File: config.mk
export PLATFORM = ihp-sg13g2
export DESIGN_NAME = mem_stage_flat
export DESIGN_NICKNAME = d
export VERILOG_FILES = /design/src/rtl/mem_stage_pkg.sv /design/src/rtl/mem_stage_if.sv /design/src/rtl/mem_load_align.sv /design/src/rtl/mem_stage.sv /design/src/flat_wrapper.sv
export SDC_FILE = /design/constraint.sdc
export NUM_CORES = 1
export LEC_CHECK = 0
export BUFFER_PORTS_ARGS = -buffer_cell sg13g2_buf_1
export CORE_MARGIN = 22
export CORE_UTILIZATION = 54
export DETAILED_ROUTE_END_ITERATION = 8
export PLACE_DENSITY_LB_ADDON = 0.2
export SETUP_SLACK_MARGIN = 0.5
export SLEW_MARGIN = 20
export SYNTH_ARGS = -nofsm -noshare
export SYNTH_HDL_FRONTEND = slang
export SYNTH_SLANG_ARGS = --single-unit
File: constraint.sdc
create_clock -name clk -period 1.4 [get_ports clk]
set_input_delay 0.14 -clock clk [delete_from_list [all_inputs] [get_ports clk]]
set_output_delay 0.14 -clock clk [all_outputs]
set_load 0.02 [all_outputs]
File: src/rtl/mem_stage_pkg.sv
// Shared definitions for the memory stage: access-size codes, FSM states,
// completion cause codes and the store lane-placement helpers.
package mem_stage_pkg;

   // funct3 access size / sign codes
   localparam logic [2:0] F3_B  = 3'b000;
   localparam logic [2:0] F3_H  = 3'b001;
   localparam logic [2:0] F3_W  = 3'b010;
   localparam logic [2:0] F3_BU = 3'b100;
   localparam logic [2:0] F3_HU = 3'b101;

   typedef enum logic {
      IDLE = 1'b0,
      REQ  = 1'b1
   } stateT;

   typedef enum logic [1:0] {
      CAUSE_NONE     = 2'b00,
      CAUSE_MISALIGN = 2'b01,
      CAUSE_BUSERR   = 2'b10,
      CAUSE_TIMEOUT  = 2'b11
   } causeT;

   // Halfwords need an even address, words (and unused size codes) a word-aligned one.
   function automatic logic isMisaligned(input logic [2:0] funct3, input logic [1:0] addrLow);
      logic bad;
      case (funct3[1:0])
         2'b00:   bad = 1'b0;
         2'b01:   bad = addrLow[0];
         default: bad = (addrLow != 2'b00);
      endcase
      isMisaligned = bad;
   endfunction

   // Byte strobes for a store of the given size at the given byte offset.
   function automatic logic [3:0] storeStrobe(input logic [2:0] funct3, input logic [1:0] addrLow);
      logic [3:0] strb;
      case (funct3[1:0])
         2'b00:   strb = 4'b0001 << addrLow;
         2'b01:   strb = 4'b0011 << addrLow;
         default: strb = 4'b1111;
      endcase
      storeStrobe = strb;
   endfunction

   // Store data replicated across all lanes so the strobes pick the right copy.
   function automatic logic [31:0] storeData(input logic [2:0] funct3, input logic [31:0] rs2);
      logic [31:0] data;
      case (funct3[1:0])
         2'b00:   data = {4{rs2[7:0]}};
         2'b01:   data = {2{rs2[15:0]}};
         default: data = rs2;
      endcase
      storeData = data;
   endfunction

endpackage

File: src/rtl/mem_stage_if.sv
// Data-memory bus between the memory stage (master) and the memory (slave).
interface mem_stage_if #(
   parameter int ADDR_W = 32
) ();
   logic              mem_req;
   logic              mem_we;
   logic [ADDR_W-1:0] mem_addr;
   logic [31:0]       mem_wdata;
   logic [3:0]        mem_wstrb;
   logic              mem_ready;
   logic              mem_err;
   logic [31:0]       mem_rdata;

   modport master (
      output mem_req, mem_we, mem_addr, mem_wdata, mem_wstrb,
      input  mem_ready, mem_err, mem_rdata
   );

   modport slave (
      input  mem_req, mem_we, mem_addr, mem_wdata, mem_wstrb,
      output mem_ready, mem_err, mem_rdata
   );
endinterface

File: src/rtl/mem_load_align.sv
// Combinational load extraction: picks the addressed byte/halfword out of the
// read word and sign- or zero-extends it; words pass through unchanged.
module mem_load_align
   import mem_stage_pkg::*;
(
   input  logic [31:0] rdata,
   input  logic [1:0]  addr,
   input  logic [2:0]  funct3,
   output logic [31:0] value
);

   logic [7:0]  lane [4];
   logic [7:0]  byteSel;
   logic [15:0] halfSel;

   for (genvar gi = 0; gi < 4; gi++) begin : g_lane
      assign lane[gi] = rdata[8*gi +: 8];
   end

   assign byteSel = lane[addr];
   assign halfSel = addr[1] ? rdata[31:16] : rdata[15:0];

   // Extend the selected field according to the access size and signedness.
   always_comb begin
      value = rdata;
      case (funct3)
         F3_B:    value = {{24{byteSel[7]}}, byteSel};
         F3_H:    value = {{16{halfSel[15]}}, halfSel};
         F3_BU:   value = {24'd0, byteSel};
         F3_HU:   value = {16'd0, halfSel};
         default: value = rdata;
      endcase
   end

endmodule

File: src/rtl/mem_stage.sv
// Pipeline memory stage: ALU ops pass through with one cycle of latency,
// aligned loads/stores hold the pipe while a single bus request is
// outstanding, and misaligned, errored or timed-out accesses complete with a
// cause code and no register write. TIMEOUT must be at least 1.
module mem_stage
   import mem_stage_pkg::*;
#(
   parameter int TIMEOUT = 255,
   parameter int ADDR_W  = 32
) (
   input  logic        clk,
   input  logic        rst,
   input  logic        in_valid,
   input  logic        in_MemRead,
   input  logic        in_MemWrite,
   input  logic        in_RegWrite,
   input  logic        in_MemToReg,
   input  logic [4:0]  in_RegDest,
   input  logic [31:0] in_result,
   input  logic [31:0] in_rs2_value,
   input  logic [2:0]  in_funct3,
   output logic        stall,
   mem_stage_if.master bus,
   output logic        out_valid,
   output logic        out_RegWrite,
   output logic        out_MemToReg,
   output logic [4:0]  out_RegDest,
   output logic [31:0] out_read_data,
   output logic [31:0] out_alu_result,
   output logic [1:0]  out_cause
);

   localparam int CNT_W = $clog2(TIMEOUT + 1);
   localparam logic [CNT_W-1:0] TIMEOUT_CNT = CNT_W'(TIMEOUT);
   localparam logic [CNT_W-1:0] LAST_REQ_CNT = CNT_W'(TIMEOUT - 1);

   stateT             stateReg;
   logic [CNT_W-1:0]  cntReg;

   // bus-side registers, held stable for the whole request
   logic              memReqReg;
   logic              memWeReg;
   logic [ADDR_W-1:0] memAddrReg;
   logic [31:0]       memWdataReg;
   logic [3:0]        memWstrbReg;

   // captured instruction context for the access in flight
   logic [2:0]        funct3Reg;
   logic [1:0]        addrLowReg;
   logic [4:0]        destReg;
   logic              regWriteReg;
   logic              memToRegReg;
   logic              isLoadReg;
   logic [31:0]       resultReg;

   // writeback-side registers
   logic              outValidReg;
   logic              outRegWriteReg;
   logic              outMemToRegReg;
   logic [4:0]        outRegDestReg;
   logic [31:0]       outReadDataReg;
   logic [31:0]       outAluResultReg;
   logic [1:0]        outCauseReg;

   logic              isMemOp;
   logic              isStore;
   logic              isLoad;
   logic              misaligned;
   logic              timedOut;
   logic              busDone;
   logic [ADDR_W-1:0] addrFull;
   logic [31:0]       loadValue;

   // Both MemRead and MemWrite set is a store.
   assign isStore    = in_MemWrite;
   assign isLoad     = in_MemRead && !in_MemWrite;
   assign isMemOp    = in_MemRead || in_MemWrite;
   assign misaligned = isMemOp && isMisaligned(in_funct3, in_result[1:0]);
   assign addrFull   = ADDR_W'(in_result);

   // The timeout cycle has mem_req already low, so a late ready there is ignored.
   assign timedOut = (stateReg == REQ) && (cntReg == TIMEOUT_CNT);
   assign busDone  = (stateReg == REQ) && !timedOut && bus.mem_ready;

   mem_load_align u_align (
      .rdata  (bus.mem_rdata),
      .addr   (addrLowReg),
      .funct3 (funct3Reg),
      .value  (loadValue)
   );

   // Hold upstream while an aligned access is being issued or is outstanding.
   always_comb begin
      stall = 1'b0;
      case (stateReg)
         IDLE:    stall = in_valid && isMemOp && !misaligned;
         REQ:     stall = !busDone && !timedOut;
         default: stall = 1'b0;
      endcase
   end

   // Request FSM, bus registers and writeback registers.
   always_ff @(posedge clk) begin
      if (rst) begin
         stateReg        <= IDLE;
         cntReg          <= '0;
         memReqReg       <= 1'b0;
         memWeReg        <= 1'b0;
         memAddrReg      <= '0;
         memWdataReg     <= '0;
         memWstrbReg     <= '0;
         funct3Reg       <= '0;
         addrLowReg      <= '0;
         destReg         <= '0;
         regWriteReg     <= 1'b0;
         memToRegReg     <= 1'b0;
         isLoadReg       <= 1'b0;
         resultReg       <= '0;
         outValidReg     <= 1'b0;
         outRegWriteReg  <= 1'b0;
         outMemToRegReg  <= 1'b0;
         outRegDestReg   <= '0;
         outReadDataReg  <= '0;
         outAluResultReg <= '0;
         outCauseReg     <= CAUSE_NONE;
      end else begin
         outValidReg <= 1'b0;
         case (stateReg)
            IDLE: begin
               if (in_valid) begin
                  if (!isMemOp || misaligned) begin
                     outValidReg     <= 1'b1;
                     outRegWriteReg  <= in_RegWrite && !misaligned;
                     outMemToRegReg  <= in_MemToReg;
                     outRegDestReg   <= in_RegDest;
                     outReadDataReg  <= '0;
                     outAluResultReg <= in_result;
                     outCauseReg     <= misaligned ? CAUSE_MISALIGN : CAUSE_NONE;
                  end else begin
                     stateReg    <= REQ;
                     cntReg      <= '0;
                     memReqReg   <= 1'b1;
                     memWeReg    <= isStore;
                     memAddrReg  <= {addrFull[ADDR_W-1:2], 2'b00};
                     memWdataReg <= isStore ? storeData(in_funct3, in_rs2_value) : 32'd0;
                     memWstrbReg <= isStore ? storeStrobe(in_funct3, in_result[1:0]) : 4'b0000;
                     funct3Reg   <= in_funct3;
                     addrLowReg  <= in_result[1:0];
                     destReg     <= in_RegDest;
                     regWriteReg <= in_RegWrite;
                     memToRegReg <= in_MemToReg;
                     isLoadReg   <= isLoad;
                     resultReg   <= in_result;
                  end
               end
            end
            REQ: begin
               if (timedOut || busDone) begin
                  stateReg        <= IDLE;
                  memReqReg       <= 1'b0;
                  outValidReg     <= 1'b1;
                  outMemToRegReg  <= memToRegReg;
                  outRegDestReg   <= destReg;
                  outAluResultReg <= resultReg;
                  if (timedOut) begin
                     outRegWriteReg <= 1'b0;
                     outReadDataReg <= '0;
                     outCauseReg    <= CAUSE_TIMEOUT;
                  end else if (bus.mem_err) begin
                     outRegWriteReg <= 1'b0;
                     outReadDataReg <= '0;
                     outCauseReg    <= CAUSE_BUSERR;
                  end else begin
                     outRegWriteReg <= regWriteReg;
                     outReadDataReg <= isLoadReg ? loadValue : 32'd0;
                     outCauseReg    <= CAUSE_NONE;
                  end
               end else begin
                  cntReg <= cntReg + 1'b1;
                  // mem_req drops as the counter steps onto TIMEOUT
                  if (cntReg == LAST_REQ_CNT) begin
                     memReqReg <= 1'b0;
                  end
               end
            end
            default: stateReg <= IDLE;
         endcase
      end
   end

   assign bus.mem_req   = memReqReg;
   assign bus.mem_we    = memWeReg;
   assign bus.mem_addr  = memAddrReg;
   assign bus.mem_wdata = memWdataReg;
   assign bus.mem_wstrb = memWstrbReg;

   assign out_valid      = outValidReg;
   assign out_RegWrite   = outRegWriteReg;
   assign out_MemToReg   = outMemToRegReg;
   assign out_RegDest    = outRegDestReg;
   assign out_read_data  = outReadDataReg;
   assign out_alu_result = outAluResultReg;
   assign out_cause      = outCauseReg;

endmodule

File: src/flat_wrapper.sv
// flat-port wrapper written by rule: the top's interface ports become plain ports
module mem_stage_flat import mem_stage_pkg::*;
#(
   parameter int TIMEOUT = 255,
   parameter int ADDR_W  = 32
)
  (clk, rst, in_valid, in_MemRead, in_MemWrite, in_RegWrite, in_MemToReg, in_RegDest, in_result, in_rs2_value, in_funct3, stall, out_valid, out_RegWrite, out_MemToReg, out_RegDest, out_read_data, out_alu_result, out_cause, bus_mem_req, bus_mem_we, bus_mem_addr, bus_mem_wdata, bus_mem_wstrb, bus_mem_ready, bus_mem_err, bus_mem_rdata);
  mem_stage_if #(.ADDR_W(ADDR_W)) bus_i ();
  input  logic clk;
  input  logic rst;
  input  logic in_valid;
  input  logic in_MemRead;
  input  logic in_MemWrite;
  input  logic in_RegWrite;
  input  logic in_MemToReg;
  input  logic [4:0] in_RegDest;
  input  logic [31:0] in_result;
  input  logic [31:0] in_rs2_value;
  input  logic [2:0] in_funct3;
  output logic stall;
  output logic out_valid;
  output logic out_RegWrite;
  output logic out_MemToReg;
  output logic [4:0] out_RegDest;
  output logic [31:0] out_read_data;
  output logic [31:0] out_alu_result;
  output logic [1:0] out_cause;
  output wire logic [$bits(bus_i.mem_req)-1:0] bus_mem_req;
  output wire logic [$bits(bus_i.mem_we)-1:0] bus_mem_we;
  output wire logic [$bits(bus_i.mem_addr)-1:0] bus_mem_addr;
  output wire logic [$bits(bus_i.mem_wdata)-1:0] bus_mem_wdata;
  output wire logic [$bits(bus_i.mem_wstrb)-1:0] bus_mem_wstrb;
  input wire logic [$bits(bus_i.mem_ready)-1:0] bus_mem_ready;
  input wire logic [$bits(bus_i.mem_err)-1:0] bus_mem_err;
  input wire logic [$bits(bus_i.mem_rdata)-1:0] bus_mem_rdata;
  assign bus_mem_req = bus_i.mem_req;
  assign bus_mem_we = bus_i.mem_we;
  assign bus_mem_addr = bus_i.mem_addr;
  assign bus_mem_wdata = bus_i.mem_wdata;
  assign bus_mem_wstrb = bus_i.mem_wstrb;
  assign bus_i.mem_ready = bus_mem_ready;
  assign bus_i.mem_err = bus_mem_err;
  assign bus_i.mem_rdata = bus_mem_rdata;
  mem_stage #(.TIMEOUT(TIMEOUT), .ADDR_W(ADDR_W)) u_core (.clk(clk), .rst(rst), .in_valid(in_valid), .in_MemRead(in_MemRead), .in_MemWrite(in_MemWrite), .in_RegWrite(in_RegWrite), .in_MemToReg(in_MemToReg), .in_RegDest(in_RegDest), .in_result(in_result), .in_rs2_value(in_rs2_value), .in_funct3(in_funct3), .stall(stall), .bus(bus_i), .out_valid(out_valid), .out_RegWrite(out_RegWrite), .out_MemToReg(out_MemToReg), .out_RegDest(out_RegDest), .out_read_data(out_read_data), .out_alu_result(out_alu_result), .out_cause(out_cause));
endmodule
# Yosys cells after proc, flatten, opt, wreduce, memory -nomap -nowiden
# Cells that the tools add are included.
# totals
input_bits,113
word_cells,124
ff_bits,196
# op_classes
reduce_logical,24
magnitude_cmp,1
shift,2
bitwise,3
addsub,1
eq_ne,12
n_mux,60
# ops
operator,n
$mux 32,10
$pmux 32 s2,3
$pmux 32 s4,1
$mux 8,5
$mux 1,19
$bmux 8 s2,1
$eq 8x8->1 const B,2
$mux 16,1
$pmux 8 s2,1
$mux 5,3
$pmux 1 s2,7
$reduce_and 3->1,4
$mux 2,5
$pmux 5 s2,1
$logic_and 1x1->1,9
$add 8x1->8 const B,1
$ne 2x2->1 const B,4
$pmux 4 s2,1
$eq 3x3->1 const B,2
$logic_not 1->1,5
$mux 4,1
$pmux 2 s2,1
$shl 1x2->4 const A,1
$shl 2x2->4 const A,1
11 further kinds,14

# Logic depth before layout (Yosys ltp)
# Gate-level depths: netlist of run 1.
# logic_depth
depth_word,10
depth_mapped,9
ltp_nobuf,5

# Modules after synthesis
# A second synthesis of run 1 with hierarchy kept.
# unflattened
hier_cells,1000
area_unflattened_um2,16368.9
# modules_own_cells
module,n_inst,cells_per_inst,area_per_inst_um2
mem_stage,1,874,15184.7
mem_load_align,1,126,1184.2

# Worst setup path after synthesis of run 1
# OpenSTA, ideal clock, no wires.
# synth_path
path_type,register to register
start,register u_core.cntReg[2]
end,"register u_core.outReadDataReg[0], in the netlist u_core.out_read_data[0]"
arrival_time_ns,1.050
stages_incl_launch_ff,9
synth_period_minus_slack_ns,1.169
n_path_buf,3
slack_ns,0.231
setup_ns,0.118
cell_sequence,dfrbpq_1 > buf_8 > nand4_1 > o21ai_1 > a22oi_1 > buf_4 > buf_8 > nor4_2 > nand2b_1
# synth_between
elab_chain_len,8
word_cells_on_any_way,11
classes_between,2 x eq/ne; 3 x mux; 6 x reduce/logical
# synth_rtl
element,line_no,rtl
start: declaration,mem_stage.sv:38,logic [CNT_W-1:0] cntReg;
start signal: assignment,mem_stage.sv:179,cntReg <= cntReg + 1'b1;
$eq 8x8->1 *,mem_stage.sv:82,assign timedOut = (stateReg == REQ) && (cntReg == TIMEOUT_CNT);
$logic_and 1x1->1 *,mem_stage.sv:82,
$logic_not 1->1,mem_stage.sv:83,assign busDone = (stateReg == REQ) && !timedOut && bus.mem_ready;
$logic_and 1x1->1 (2 in a row),mem_stage.sv:83,
$logic_or 1x1->1,mem_stage.sv:158,if (timedOut || busDone) begin
$ne 2x2->1 (no line),-,
$reduce_and 3->1 (no line),-,
end signal: assignment,mem_stage.sv:175,outReadDataReg <= isLoadReg ? loadValue : 32'd0;
end: declaration,mem_stage.sv:61,logic [31:0] outReadDataReg;
# Every way passes the cells marked *; elsewhere a longest branch is shown, timed or not. The select of a mux whose other input is x is not followed.
# A chain may end at the register's enable or synchronous reset.

# Final worst setup path of run 1
# layout_path
start,register u_core.cntReg[2]
end,"register u_core.memReqReg, in the netlist u_core.bus.mem_req"
# layout_between
elab_chain_len,8
word_cells_on_any_way,11
classes_between,3 x eq/ne; 2 x mux; 6 x reduce/logical
# layout_rtl
element,line_no,rtl
$eq 8x8->1,mem_stage.sv:82,
$logic_and 1x1->1,mem_stage.sv:82,
$logic_not 1->1,mem_stage.sv:83,
$logic_and 1x1->1 (2 in a row),mem_stage.sv:83,
$logic_or 1x1->1,mem_stage.sv:158,
$ne 3x3->1 (no line) / $mux 1 (equally long branches),-,
$reduce_and 3->1 (no line) / $pmux 1 s2 (equally long branches),-,
end signal: assignment,mem_stage.sv:107,memReqReg <= 1'b0;
end signal: assignment,mem_stage.sv:160,memReqReg <= 1'b0;
end signal: assignment,mem_stage.sv:182,memReqReg <= 1'b0;
end: declaration,mem_stage.sv:41,logic memReqReg;
# Parallel ways exist; a longest one is shown, timed or not.

==> impl_metrics.py, run 1 <==
metrics = {
    "outcome": {
        "status": "finished with violations",
        "violations": "fanout limit, setup timing",
    },
    "placed_design": {
        "io_buffers": 255,
        "gp_congestion": 0.575,
        "placed_area_mm2": 0.0192,
        "post-dp-hpwl_mm": 30.0,
    },
    "synth": {
        "synthFlopType": "dfrbpq_1",
        "synth_common_cells": "dfrbpq_1, nand2_1, a21oi_1",
        "synth.area.top_cells": "dfrbpq_1, nand2_1, a21oi_1",
        "yosysTopAreaCell": "dfrbpq_1",
        "avgSynthCellArea_um2": 16.3,
        "syn_inst": 961,
        "yosys_warnings": 1,
        "synth_top_area_frac": 0.512,
        "netlist_area_mm2": 0.0157,
        "yosysMostFrequentCell": "dfrbpq_1",
        "yosys.cell_types.count": 32,
        "ys_seq_area_frac": 0.512,
        "yosys_register_bits": 164,
    },
    "setup_path": {
        "critPathRequiredTime_ns": 1.65,
        "r2r-start": "u_core.cntReg[2]",
        "cp.arrival_ns": 1.79,
        "worst_setup_path_end_kind": "flop",
        "start_kind": "flop",
        "worst-setup-path-type": "flop to flop",
        "reg2reg_to": "u_core.bus.mem_req",
        "crit_fanout": 2,
        "ff2ff_path_depth": 14,
        "worst-r2r-setup-slack_ns": -0.14,
    },
    "cells_and_area": {
        "multiInputGateArea_mm2": 0.00752,
        "seq_area_mm2": 0.00805,
        "diodes": 0,
        "nets": 1713,
        "syn_to_final_growth_pct": 59.6,
        "final_util": 0.886,
        "final_cell_area_mm2": 0.0250,
        "n_fill_cell": 781,
        "drive_above_1_share": 0.250,
    },
    "sta": {
        "drv_slew": 0,
        "period_needed_ns": 1.54,
        "min_period_over_period": 1.10,
        "max-slew-margin-rel": 0.850,
        "timing.hold.ws_ns": 0.0426,
        "skew_ns": 0.0119,
        "hold_violations": 0,
        "final-setup-viol-count": 60,
        "fmax_ghz": 0.650,
        "setup_slack_ns": -0.139,
        "rsz0062_at_grt": "true",
        "drv_fanout": 1,
        "setup_tns_ns": -2.42,
        "worst_slew_pin_slew_ns": 0.375,
    },
    "floorplan": {
        "coreArea_mm2": 0.0283,
        "die_h_um": 214,
        "ios": 258,
        "initial_core_util": 0.555,
        "die_x_um": 214,
        "dieArea_mm2": 0.0460,
        "fp-row-count": 44,
        "taps": 0,
    },
    "routing": {
        "drc_errors": 0,
        "wl_per_cell_um": 31.2,
        "dr.pass1.iters": 4,
        "via_count": 9604,
        "drt-initial-drc-count": 690,
        "wl_mm": 49.9,
        "via_per_inst": 6.00,
        "ant_nets": 0,
    },
    "global_route": {
        "grt_pass1_wl_mm": 63.9,
        "grt_use_metal2": 0.325,
        "globalRoute.totalOverflow": 0,
        "metal4_usage": 0.00176,
        "grt_start_max_net_pins": 17,
        "use_metal3": 0.179,
        "grt_pass1_vias": 9004,
        "grtUsageTotal": 0.122,
        "top_usage_layer": "Metal2",
        "antenna_found_initial": 0,
    },
    "power_and_ir_drop": {
        "power.density_mw_per_mm2": 551,
        "p_int_mw": 11.1,
        "ir_drop_mv": 11.8,
        "leakagePower_nw": 475,
        "seqPwrFrac": 0.488,
        "fin_total_pwr_mw": 13.8,
        "swShare": 0.198,
        "switching_power_mw": 2.73,
        "combPwrFrac": 0.147,
        "clock_power_share": 0.366,
    },
    "min_path": {
        "worstHoldStart": "in_rs2_value[6]",
        "holdPathEnd": "u_core.bus.mem_wdata[6]",
        "hold_class": "input pin to flop",
        "hold_depth": 3,
    },
    "clock_tree": {
        "cts_tree": "built",
        "cts-root-buf": "buf_8",
        "numClockSinks": 164,
        "worstSkewPairLatency_ns": 0.38,
        "numCtsBuffers": 49,
        "htreeDepth": 5,
        "clk_pin_slew_ns": 0.03,
        "cts_max_path_buffers": 3,
    },
    "job": {
        "max_cap_viol_count": 0,
    },
}
-- routing by layer --
| layer | up-vias | wire length (um) |
|---|---|---|
| Metal1 | 4504 | - |
| Metal2 | 4624 | 26900 |
| Metal3 | 472 | 19600 |
| Metal4 | 4 | 3340 |
| Metal5 | - | 16 |
-- worst max-delay path, cell delays in order (launching register included) --
cell      delay, ns
dfrbpq_2       0.19
nand4_1        0.18
buf_1          0.13
o21ai_1        0.12
buf_1          0.10
buf_1          0.07
buf_1          0.07
buf_1          0.07
buf_1          0.07
buf_1          0.07
buf_1          0.07
buf_2          0.08
nor3_2         0.05
nor2b_1        0.11
nor3_2         0.06
-- worst max-delay path by stage --
stage / startpoint / endpoint / slack [ns]
6_report: u_core.cntReg[2] / u_core.bus.mem_req / -0.14
5_1_grt: u_core.cntReg[6] / u_core.bus.mem_req / -0.21
3_3_place_gp: u_core.cntReg[1] / u_core.out_alu_result[19] / 0.07
2_1_floorplan: u_core.cntReg[0] / u_core.out_read_data[0] / 0.24
3_5_place_dp: u_core.cntReg[1] / u_core.out_alu_result[19] / 0.02
4_1_cts: u_core.cntReg[3] / u_core.bus.mem_req / 0.06
-- logic make-up (layout without fill, tap and decap cells) --
| group | after synthesis | count (layout) | synth area share |
|---|---|---|---|
| simple gates | 439 | 439 | 0.248 |
| compound gates | 213 | 213 | 0.133 |
| flops | 164 | 164 | 0.512 |
| buf+inv | 102 | 579 | 0.0590 |
| mux | 39 | 39 | 0.0451 |
| other cells | 2 | 166 | 0.000926 |
| xor+xnor | 2 | 2 | 0.00185 |
-- sequential cells by signal, summed over array words and instances, names as in the netlist, 2 cells and up --
| register | flops |
|---|---|
| u_core.funct3Reg | 3 |
| u_core.bus.mem_wdata | 32 |
| u_core.out_alu_result | 32 |
| u_core.destReg | 5 |
| u_core.resultReg | 31 |
| u_core.out_cause | 2 |
| u_core.out_RegDest | 5 |
| u_core.bus.mem_wstrb | 4 |
| u_core.cntReg | 8 |
| u_core.out_read_data | 32 |
-- power by group through the flow --
stage                     combinational, mW  clock (mW)  sequential (mW)
after CTS                              1.59        5.01             6.70
after detailed placement               1.18           0             6.75
final                                  2.02        5.05             6.72
after floorplan                       0.730           0             6.84
after global routing                   2.14        5.27             6.73
after global placement                 1.16           0             6.75
-- through the flow --
step | worst slack (ns) | cells
6_report | -0.139 | 1602
5_1_grt | -0.212 | 1602
4_1_cts | 0.0604 | 1580
3_5_place_dp | 0.0160 | 1423
3_3_place_gp | 0.0740 | 1423
2_1_floorplan | 0.241 | 1125
-- final cells by class --
class,count,area share
multi-input cells,693,0.300
tie cells,166,0.0481
inverters,15,0.00333
clock inverters,4,0.000870
clock buffers,49,0.0601
flip-flops and latches,164,0.322
repair buffers,511,0.266
-- placed cells by master, fill, tap and decap left out, types with 49 or more instances in the layout --
| cell type | synthesis | routed |
|---|---|---|
| nor2_1 | 68 | 56 |
| a21oi_1 | 100 | 58 |
| dlygate4sd3_1 | 0 | 61 |
| buf_2 | 28 | 65 |
| tiehi | 1 | 164 |
| nand2_2 | 0 | 64 |
| buf_8 | 5 | 87 |
| buf_16 | 0 | 52 |
| nand3b_1 | 49 | 49 |
| dfrbpq_1 | 164 | 153 |
| nand2_1 | 161 | 97 |
| o21ai_1 | 68 | 68 |
| buf_1 | 43 | 293 |
-- what timing repair did --
action                                  in CTS  in global routing
endpoints found under the setup margin     165                213
endpoints found under the hold margin       62                  0
resized for setup                          184                217
hold buffers                                61                  0
setup buffers                               43                 22
pin swaps                                   44                 51
Power figures use the tool's default switching activity.
==> run 2, diff against run 1 <==
--- a/config.mk
+++ b/config.mk
@@ -7,9 +7,10 @@
 export LEC_CHECK = 0
 export BUFFER_PORTS_ARGS = -buffer_cell sg13g2_buf_1
 export CORE_MARGIN = 22
-export CORE_UTILIZATION = 54
+export CORE_UTILIZATION = 30
 export DETAILED_ROUTE_END_ITERATION = 8
 export PLACE_DENSITY_LB_ADDON = 0.2
+export RECOVER_POWER = 25
 export SETUP_SLACK_MARGIN = 0.5
 export SLEW_MARGIN = 20
 export SYNTH_ARGS = -nofsm -noshare
==> run 2 against run 1 <==
Effect of this change: the run ends with fanout limit unresolved; global-route usage fell by 4.5 points; clock power is essentially flat; critical path depth fell by 7; cell count up 0.69%; count of clock-buffer cells in the layout did not move; wire length decreased by 9.7%; maximum frequency increased by 10%; critical path type is now flop to primary output; largest cell class unchanged; largest power group unchanged; highest routed layer is now Metal4.
==> impl_metrics.py, run 2 (synthesized netlist as in run 1, its figures left out) <==
metrics = {
    "outcome": {
        "status": "finished with violations",
        "violations": "fanout limit",
    },
    "power_and_ir_drop": {
        "ir_drop_mv": 7.18,
        "switching_power_mw": 2.67,
        "swShare": 0.194,
        "power.density_mw_per_mm2": 534,
        "leakagePower_nw": 1850,
        "combPwrFrac": 0.144,
        "clock_power_share": 0.368,
        "seqPwrFrac": 0.488,
        "p_int_mw": 11.1,
    },
    "setup_path": {
        "start_kind": "flop",
        "reg2reg_to": "u_core.out_alu_result[17]",
        "worst_setup_path_end_kind": "primary output",
        "worst-setup-path-type": "flop to primary output",
        "worst-r2r-setup-slack_ns": 0.03,
        "critPathRequiredTime_ns": 1.26,
        "crit_fanout": 2,
        "cp.arrival_ns": 1.25,
        "ff2ff_path_depth": 11,
        "r2r-start": "u_core.cntReg[5]",
    },
    "floorplan": {
        "initial_core_util": 0.303,
        "die_x_um": 273,
        "coreArea_mm2": 0.0518,
        "dieArea_mm2": 0.0743,
        "fp-row-count": 60,
        "taps": 0,
        "ios": 258,
        "die_h_um": 273,
    },
    "clock_tree": {
        "numClockSinks": 164,
        "cts-root-buf": "buf_8",
        "cts_max_path_buffers": 3,
        "htreeDepth": 5,
        "clk_pin_slew_ns": 0.03,
        "numCtsBuffers": 49,
        "worstSkewPairLatency_ns": 0.37,
        "cts_tree": "built",
    },
    "cells_and_area": {
        "syn_to_final_growth_pct": 64.6,
        "nets": 1724,
        "drive_above_1_share": 0.267,
        "final_util": 0.498,
        "diodes": 0,
        "mostFrequentLayoutCell": "buf_1",
        "layout_common_cells": "buf_1, tiehi, dfrbpq_1",
    },
    "routing": {
        "via_count": 8450,
        "wl_mm": 45.1,
        "dr.pass1.iters": 4,
        "ant_nets": 0,
        "wl_per_cell_um": 28.0,
        "drc_errors": 0,
        "wl_metal4_um": 625,
        "metal3WireLength_mm": 20.4,
        "metal2Wirelength_mm": 24.0,
        "via_per_inst": 5.24,
        "drt-initial-drc-count": 320,
    },
    "placed_design": {
        "io_buffers": 255,
        "dp_slack_ns": -0.0711,
        "post-dp-hpwl_mm": 33.5,
        "gp_congestion": 0.568,
    },
    "min_path": {
        "holdPathEnd": "u_core.bus.mem_wdata[15]",
        "worstHoldStart": "in_rs2_value[15]",
        "hold_class": "input pin to flop",
        "hold_depth": 4,
    },
    "sta": {
        "rsz0062_at_grt": "true",
        "setup_tns_ns": 0,
        "setup_slack_ns": 0.00522,
        "min_period_over_period": 0.996,
        "final-setup-viol-count": 0,
        "max-slew-margin-rel": 0.860,
        "worst_slew_pin_slew_ns": 0.350,
        "fmax_ghz": 0.717,
        "drv_fanout": 1,
        "drv_slew": 0,
        "period_needed_ns": 1.39,
        "hold_violations": 0,
        "skew_ns": 0.00805,
    },
    "global_route": {
        "grtUsageTotal": 0.0768,
        "grt_pass1_vias": 8871,
        "globalRoute.totalOverflow": 0,
        "grt_pass1_wl_mm": 64.4,
        "grt_start_max_net_pins": 17,
        "antenna_found_initial": 0,
    },
    "job": {
        "max_cap_viol_count": 0,
    },
}
run 2: cell count changes in the layout (fill, tap and decap cells not counted), sizes merged:
cell and change:
buf +10, dlygate4sd3 +1
run 2: critical path, cell delays in order, from the launching register on:
cell	delay [ns]
dfrbpq_1	0.19
nand4_1	0.17
buf_2	0.12
or2_1	0.11
buf_4	0.08
a21oi_2	0.07
inv_2	0.04
buf_4	0.08
run 2: repair_timing:
action	CTS	global route
setup endpoints to repair	188	260
endpoints found under the hold margin	65	0
resized for setup	221	288
setup buffers	41	28
pin swaps	59	42
hold buffers	62	0
run 2: layout make-up:
class | instances | area, um2
Clock buffer | 49 | 1500
Clock inverter | 4 | 21.8
Fill cell | 2963 | 26000
Inverter | 15 | 83.5
Multi-Input combinational cell | 693 | 7450
Sequential cell | 164 | 8050
Tie cell | 166 | 1200
Timing Repair Buffer | 522 | 7500
run 2: worst max-delay path by stage:
| stage | start | endpoint | slack [ns] | cells past startpoint |
|---|---|---|---|---|
| 6_report | u_core.cntReg[3] | stall | 0.005 | 7 |
| 5_1_grt | u_core.cntReg[3] | stall | -0.09 | 7 |
| 4_1_cts | u_core.cntReg[2] | u_core.out_read_data[26] | 0.01 | 10 |
| 3_5_place_dp | u_core.cntReg[5] | u_core.out_read_data[13] | -0.07 | 9 |
| 3_3_place_gp | u_core.cntReg[5] | u_core.out_read_data[4] | -0.003 | 8 |
| 2_1_floorplan | u_core.cntReg[0] | u_core.out_read_data[0] | 0.24 | 8 |
run 2: per-layer routing:
metal	track usage	share of wire	vias to the layer above
Metal1	-	-	4519
Metal4	0	0.014	0
Metal2	0.183	0.53	3825
Metal3	0.129	0.45	106
Metal5	0	0	-
run 2: power groups by stage:
stage               clock network (mW)  registers (mW)  logic (mW)
finish                            5.07            6.73        1.99
floorplan                            0            6.84       0.730
global placement                     0            6.76        1.24
detailed placement                   0            6.76        1.24
CTS                               5.19            6.71        1.71
global route                      5.42            6.74        2.13
run 2: through the flow:
step	area (um2)	hold slack, ns	power (mW)	instances
5_1_grt	25800	-0.00164	14.3	1613
3_5_place_dp	19400	0.276	8.00	1429
3_3_place_gp	19300	0.270	7.99	1427
6_report	25800	0.0445	13.8	1613
2_1_floorplan	17400	0.250	7.57	1125
4_1_cts	23900	0.00222	13.6	1585
==> run 3, diff against run 2 <==
--- a/config.mk
+++ b/config.mk
@@ -5,6 +5,7 @@
 export SDC_FILE = /design/constraint.sdc
 export NUM_CORES = 1
 export LEC_CHECK = 0
+export ABC_AREA = 1
 export BUFFER_PORTS_ARGS = -buffer_cell sg13g2_buf_1
 export CORE_MARGIN = 22
 export CORE_UTILIZATION = 30
==> run 3 against run 2 <==
Effect of this change: the run ends with fanout limit, setup timing unresolved; design area fell by 8.0%; clock power barely moved; hold slack got worse by 0.015 ns; critical path type is now flop to flop; highest routed layer is now Metal5.
==> impl_metrics.py, run 3 <==
metrics = {
    "outcome": {
        "status": "finished with violations",
        "violations": "fanout limit, setup timing",
    },
    "cells_and_area": {
        "layout_common_cells": "buf_1, nand2_1, tiehi",
        "n_fill_cell": 2986,
        "final_util": 0.476,
        "syn_to_final_growth_pct": 57.8,
        "drive_above_1_share": 0.194,
        "diodes": 0,
        "nets": 1751,
        "mostFrequentLayoutCell": "buf_1",
    },
    "clock_tree": {
        "numClockSinks": 164,
        "cts_max_path_buffers": 3,
        "htreeDepth": 5,
        "cts_tree": "built",
        "worstSkewPairLatency_ns": 0.37,
        "cts-root-buf": "buf_8",
        "numCtsBuffers": 49,
        "clk_pin_slew_ns": 0.03,
    },
    "setup_path": {
        "crit_path_max_incr_delay_ns": 0.19,
        "critPathRequiredTime_ns": 1.64,
        "crit_chain": "nand2_2 > nor2_2 > nand3_1 > buf_1 > nand2_2 > buf_1 > buf_1 > buf_1 > buf_2 > buf_2 > buf_2 > buf_2 > nor2_2 > o21ai_1 > a21oi_1",
        "ff2ff_path_depth": 15,
        "reg2reg_to": "u_core.cntReg[0]",
        "crit_family": "buffers and inverters",
        "start_kind": "flop",
        "r2r-start": "u_core.cntReg[3]",
        "worst_path_max_delay_cell": "dfrbpq_2",
        "worst-r2r-setup-slack_ns": -0.03,
        "worst-setup-path-type": "flop to flop",
        "worst_setup_path_end_kind": "flop",
        "critPathBufInv": 8,
        "cp.arrival_ns": 1.67,
        "crit_fanout": 2,
    },
    "power_and_ir_drop": {
        "power.density_mw_per_mm2": 565,
        "ir_drop_mv": 23.9,
        "leakagePower_nw": 1820,
    },
    "min_path": {
        "worstHoldStart": "in_rs2_value[6]",
        "holdPathEnd": "u_core.bus.mem_wdata[6]",
        "hold_depth": 3,
        "hold_class": "input pin to flop",
    },
    "synth": {
        "synth.area.top_cells": "dfrbpq_1, nand2_1, o21ai_1",
        "yosysMostFrequentCell": "nand2_1",
        "netlist_area_mm2": 0.0150,
        "yosys_register_bits": 164,
        "yosysTopAreaCell": "dfrbpq_1",
        "ys_seq_area_frac": 0.534,
        "synthSimpleGateAreaFrac": 0.193,
        "synth_compound_area_frac": 0.178,
        "yosys.cell_types.count": 29,
        "synth_common_cells": "nand2_1, dfrbpq_1, o21ai_1",
        "avgSynthCellArea_um2": 15.2,
        "yosys_warnings": 1,
        "synth_top_area_frac": 0.534,
        "synth-xor-area-share": 0,
        "syn_inst": 991,
        "synthFlopType": "dfrbpq_1",
        "synth_comb_area_leader": "simple AND/OR/NAND/NOR gates",
        "synth.mux.area_fraction": 0.00603,
    },
    "sta": {
        "rsz0062_at_grt": "true",
        "drv_slew": 0,
        "max-slew-margin-rel": 0.869,
        "period_needed_ns": 1.43,
        "setup_tns_ns": -0.0501,
        "worst_slew_pin_slew_ns": 0.328,
        "drv_fanout": 1,
        "final-setup-viol-count": 3,
        "skew_ns": 0.00843,
        "fmax_ghz": 0.700,
        "hold_violations": 0,
        "setup_slack_ns": -0.0277,
        "min_period_over_period": 1.02,
    },
    "floorplan": {
        "coreArea_mm2": 0.0499,
        "ios": 258,
        "initial_core_util": 0.302,
        "die_x_um": 268,
        "fp-row-count": 59,
        "die_h_um": 268,
        "taps": 0,
        "dieArea_mm2": 0.0718,
    },
    "routing": {
        "dr.pass1.iters": 4,
        "ant_nets": 0,
        "via_count": 8313,
        "via_per_inst": 5.07,
        "drt-initial-drc-count": 385,
        "wl_per_cell_um": 25.9,
        "wl_mm": 42.5,
        "drc_errors": 0,
    },
    "placed_design": {
        "gp_congestion": 0.573,
        "io_buffers": 255,
        "post-dp-hpwl_mm": 32.4,
    },
    "job": {
        "max_cap_viol_count": 0,
    },
    "global_route": {
        "grt_start_max_net_pins": 17,
        "grt_pass1_vias": 8752,
        "antenna_found_initial": 0,
        "grtUsageTotal": 0.0747,
        "globalRoute.totalOverflow": 0,
        "grt_pass1_wl_mm": 61.6,
    },
}
==> run 3: cell count changes after synthesis, sizes merged, moves of 18 or more <==
cell    change
nand3      +19
a22oi      +27
nand2b     -18
nor3       -41
o21ai      +58
nor2b      -43
a21o       -29
mux2       -34
inv        +62
nand2      +99
nand3b     -49
a21oi      +19
==> run 3: through the flow <==
step / power, mW / hold slack, ns / area, um2 / cells / setup slack, ns
final: 13.4 / 0.0296 / 23700 / 1641 / -0.0277
after global routing: 13.9 / 0.000132 / 23700 / 1641 / -0.152
after CTS: 13.3 / 0.00368 / 22000 / 1605 / 0.0927
after detailed placement: 7.90 / 0.277 / 18400 / 1454 / -0.0146
after global placement: 7.89 / 0.276 / 18400 / 1454 / 0.0394
after floorplan: 7.54 / 0.252 / 16700 / 1155 / 0.223
==> run 3: cell families (layout without fill, tap and decap cells) <==
family                 count (synthesis)  after routing
AO/OA/AOI/OAI                        287            287
buffers and inverters                152            638
flip-flops                           164            164
multiplexers                           5              5
other                                  2            166
AND/OR/NAND/NOR                      381            381
==> run 3: layout make-up <==
type                    count  area [um2]  area share
clock buffers              50        1510      0.0637
clock inverters             4        21.8    0.000917
inverters                  77         488      0.0206
multi-input cells         673        6080       0.256
flip-flops and latches    164        8050       0.339
tie cells                 166        1200      0.0508
repair buffers            507        6380       0.269
==> run 3: how the worst max path moves through the flow <==
stage	slack (ns)	cells past startpoint	end	startpoint
after floorplan	0.22	14	u_core.out_alu_result[23]	u_core.cntReg[0]
after global placement	0.04	11	u_core.out_alu_result[12]	in_result[0]
after detailed placement	-0.01	10	u_core.bus.mem_wdata[5]	in_result[0]
after CTS	0.09	7	stall	u_core.cntReg[1]
after global routing	-0.15	15	u_core.cntReg[0]	u_core.cntReg[3]
final	-0.03	15	u_core.cntReg[0]	u_core.cntReg[3]
==> run 3: repair_timing <==
item,CTS,global route
setup endpoints to repair,171,247
endpoints found under the hold margin,53,0
hold buffers,52,0
gates resized for setup,117,241
setup buffers,45,36
pin swaps,27,35
==> run 3: tightest hold or removal path, cell delays in order <==
cell     delay (ns)
buf_1          0.10
a22oi_1        0.09
nor2_1         0.04
==> run 3: power breakdown <==
group | total [mW] | switching, mW | internal, mW
Clock | 5.05 | 1.64 | 3.41
Sequential | 6.72 | 0.0973 | 6.63
Combinational | 1.65 | 0.849 | 0.800
Total | 13.4 | 2.58 | 10.8
==> run 3: metal layers <==
layer   share of wire  global-route usage  up-vias  wire length [um]
Metal3           0.44               0.124      109             18700
Metal5        0.00012                   0        -                 5
Metal2           0.54               0.179     3688             22900
Metal1              -                   -     4514                 -
Metal4          0.021             0.00162        2               888
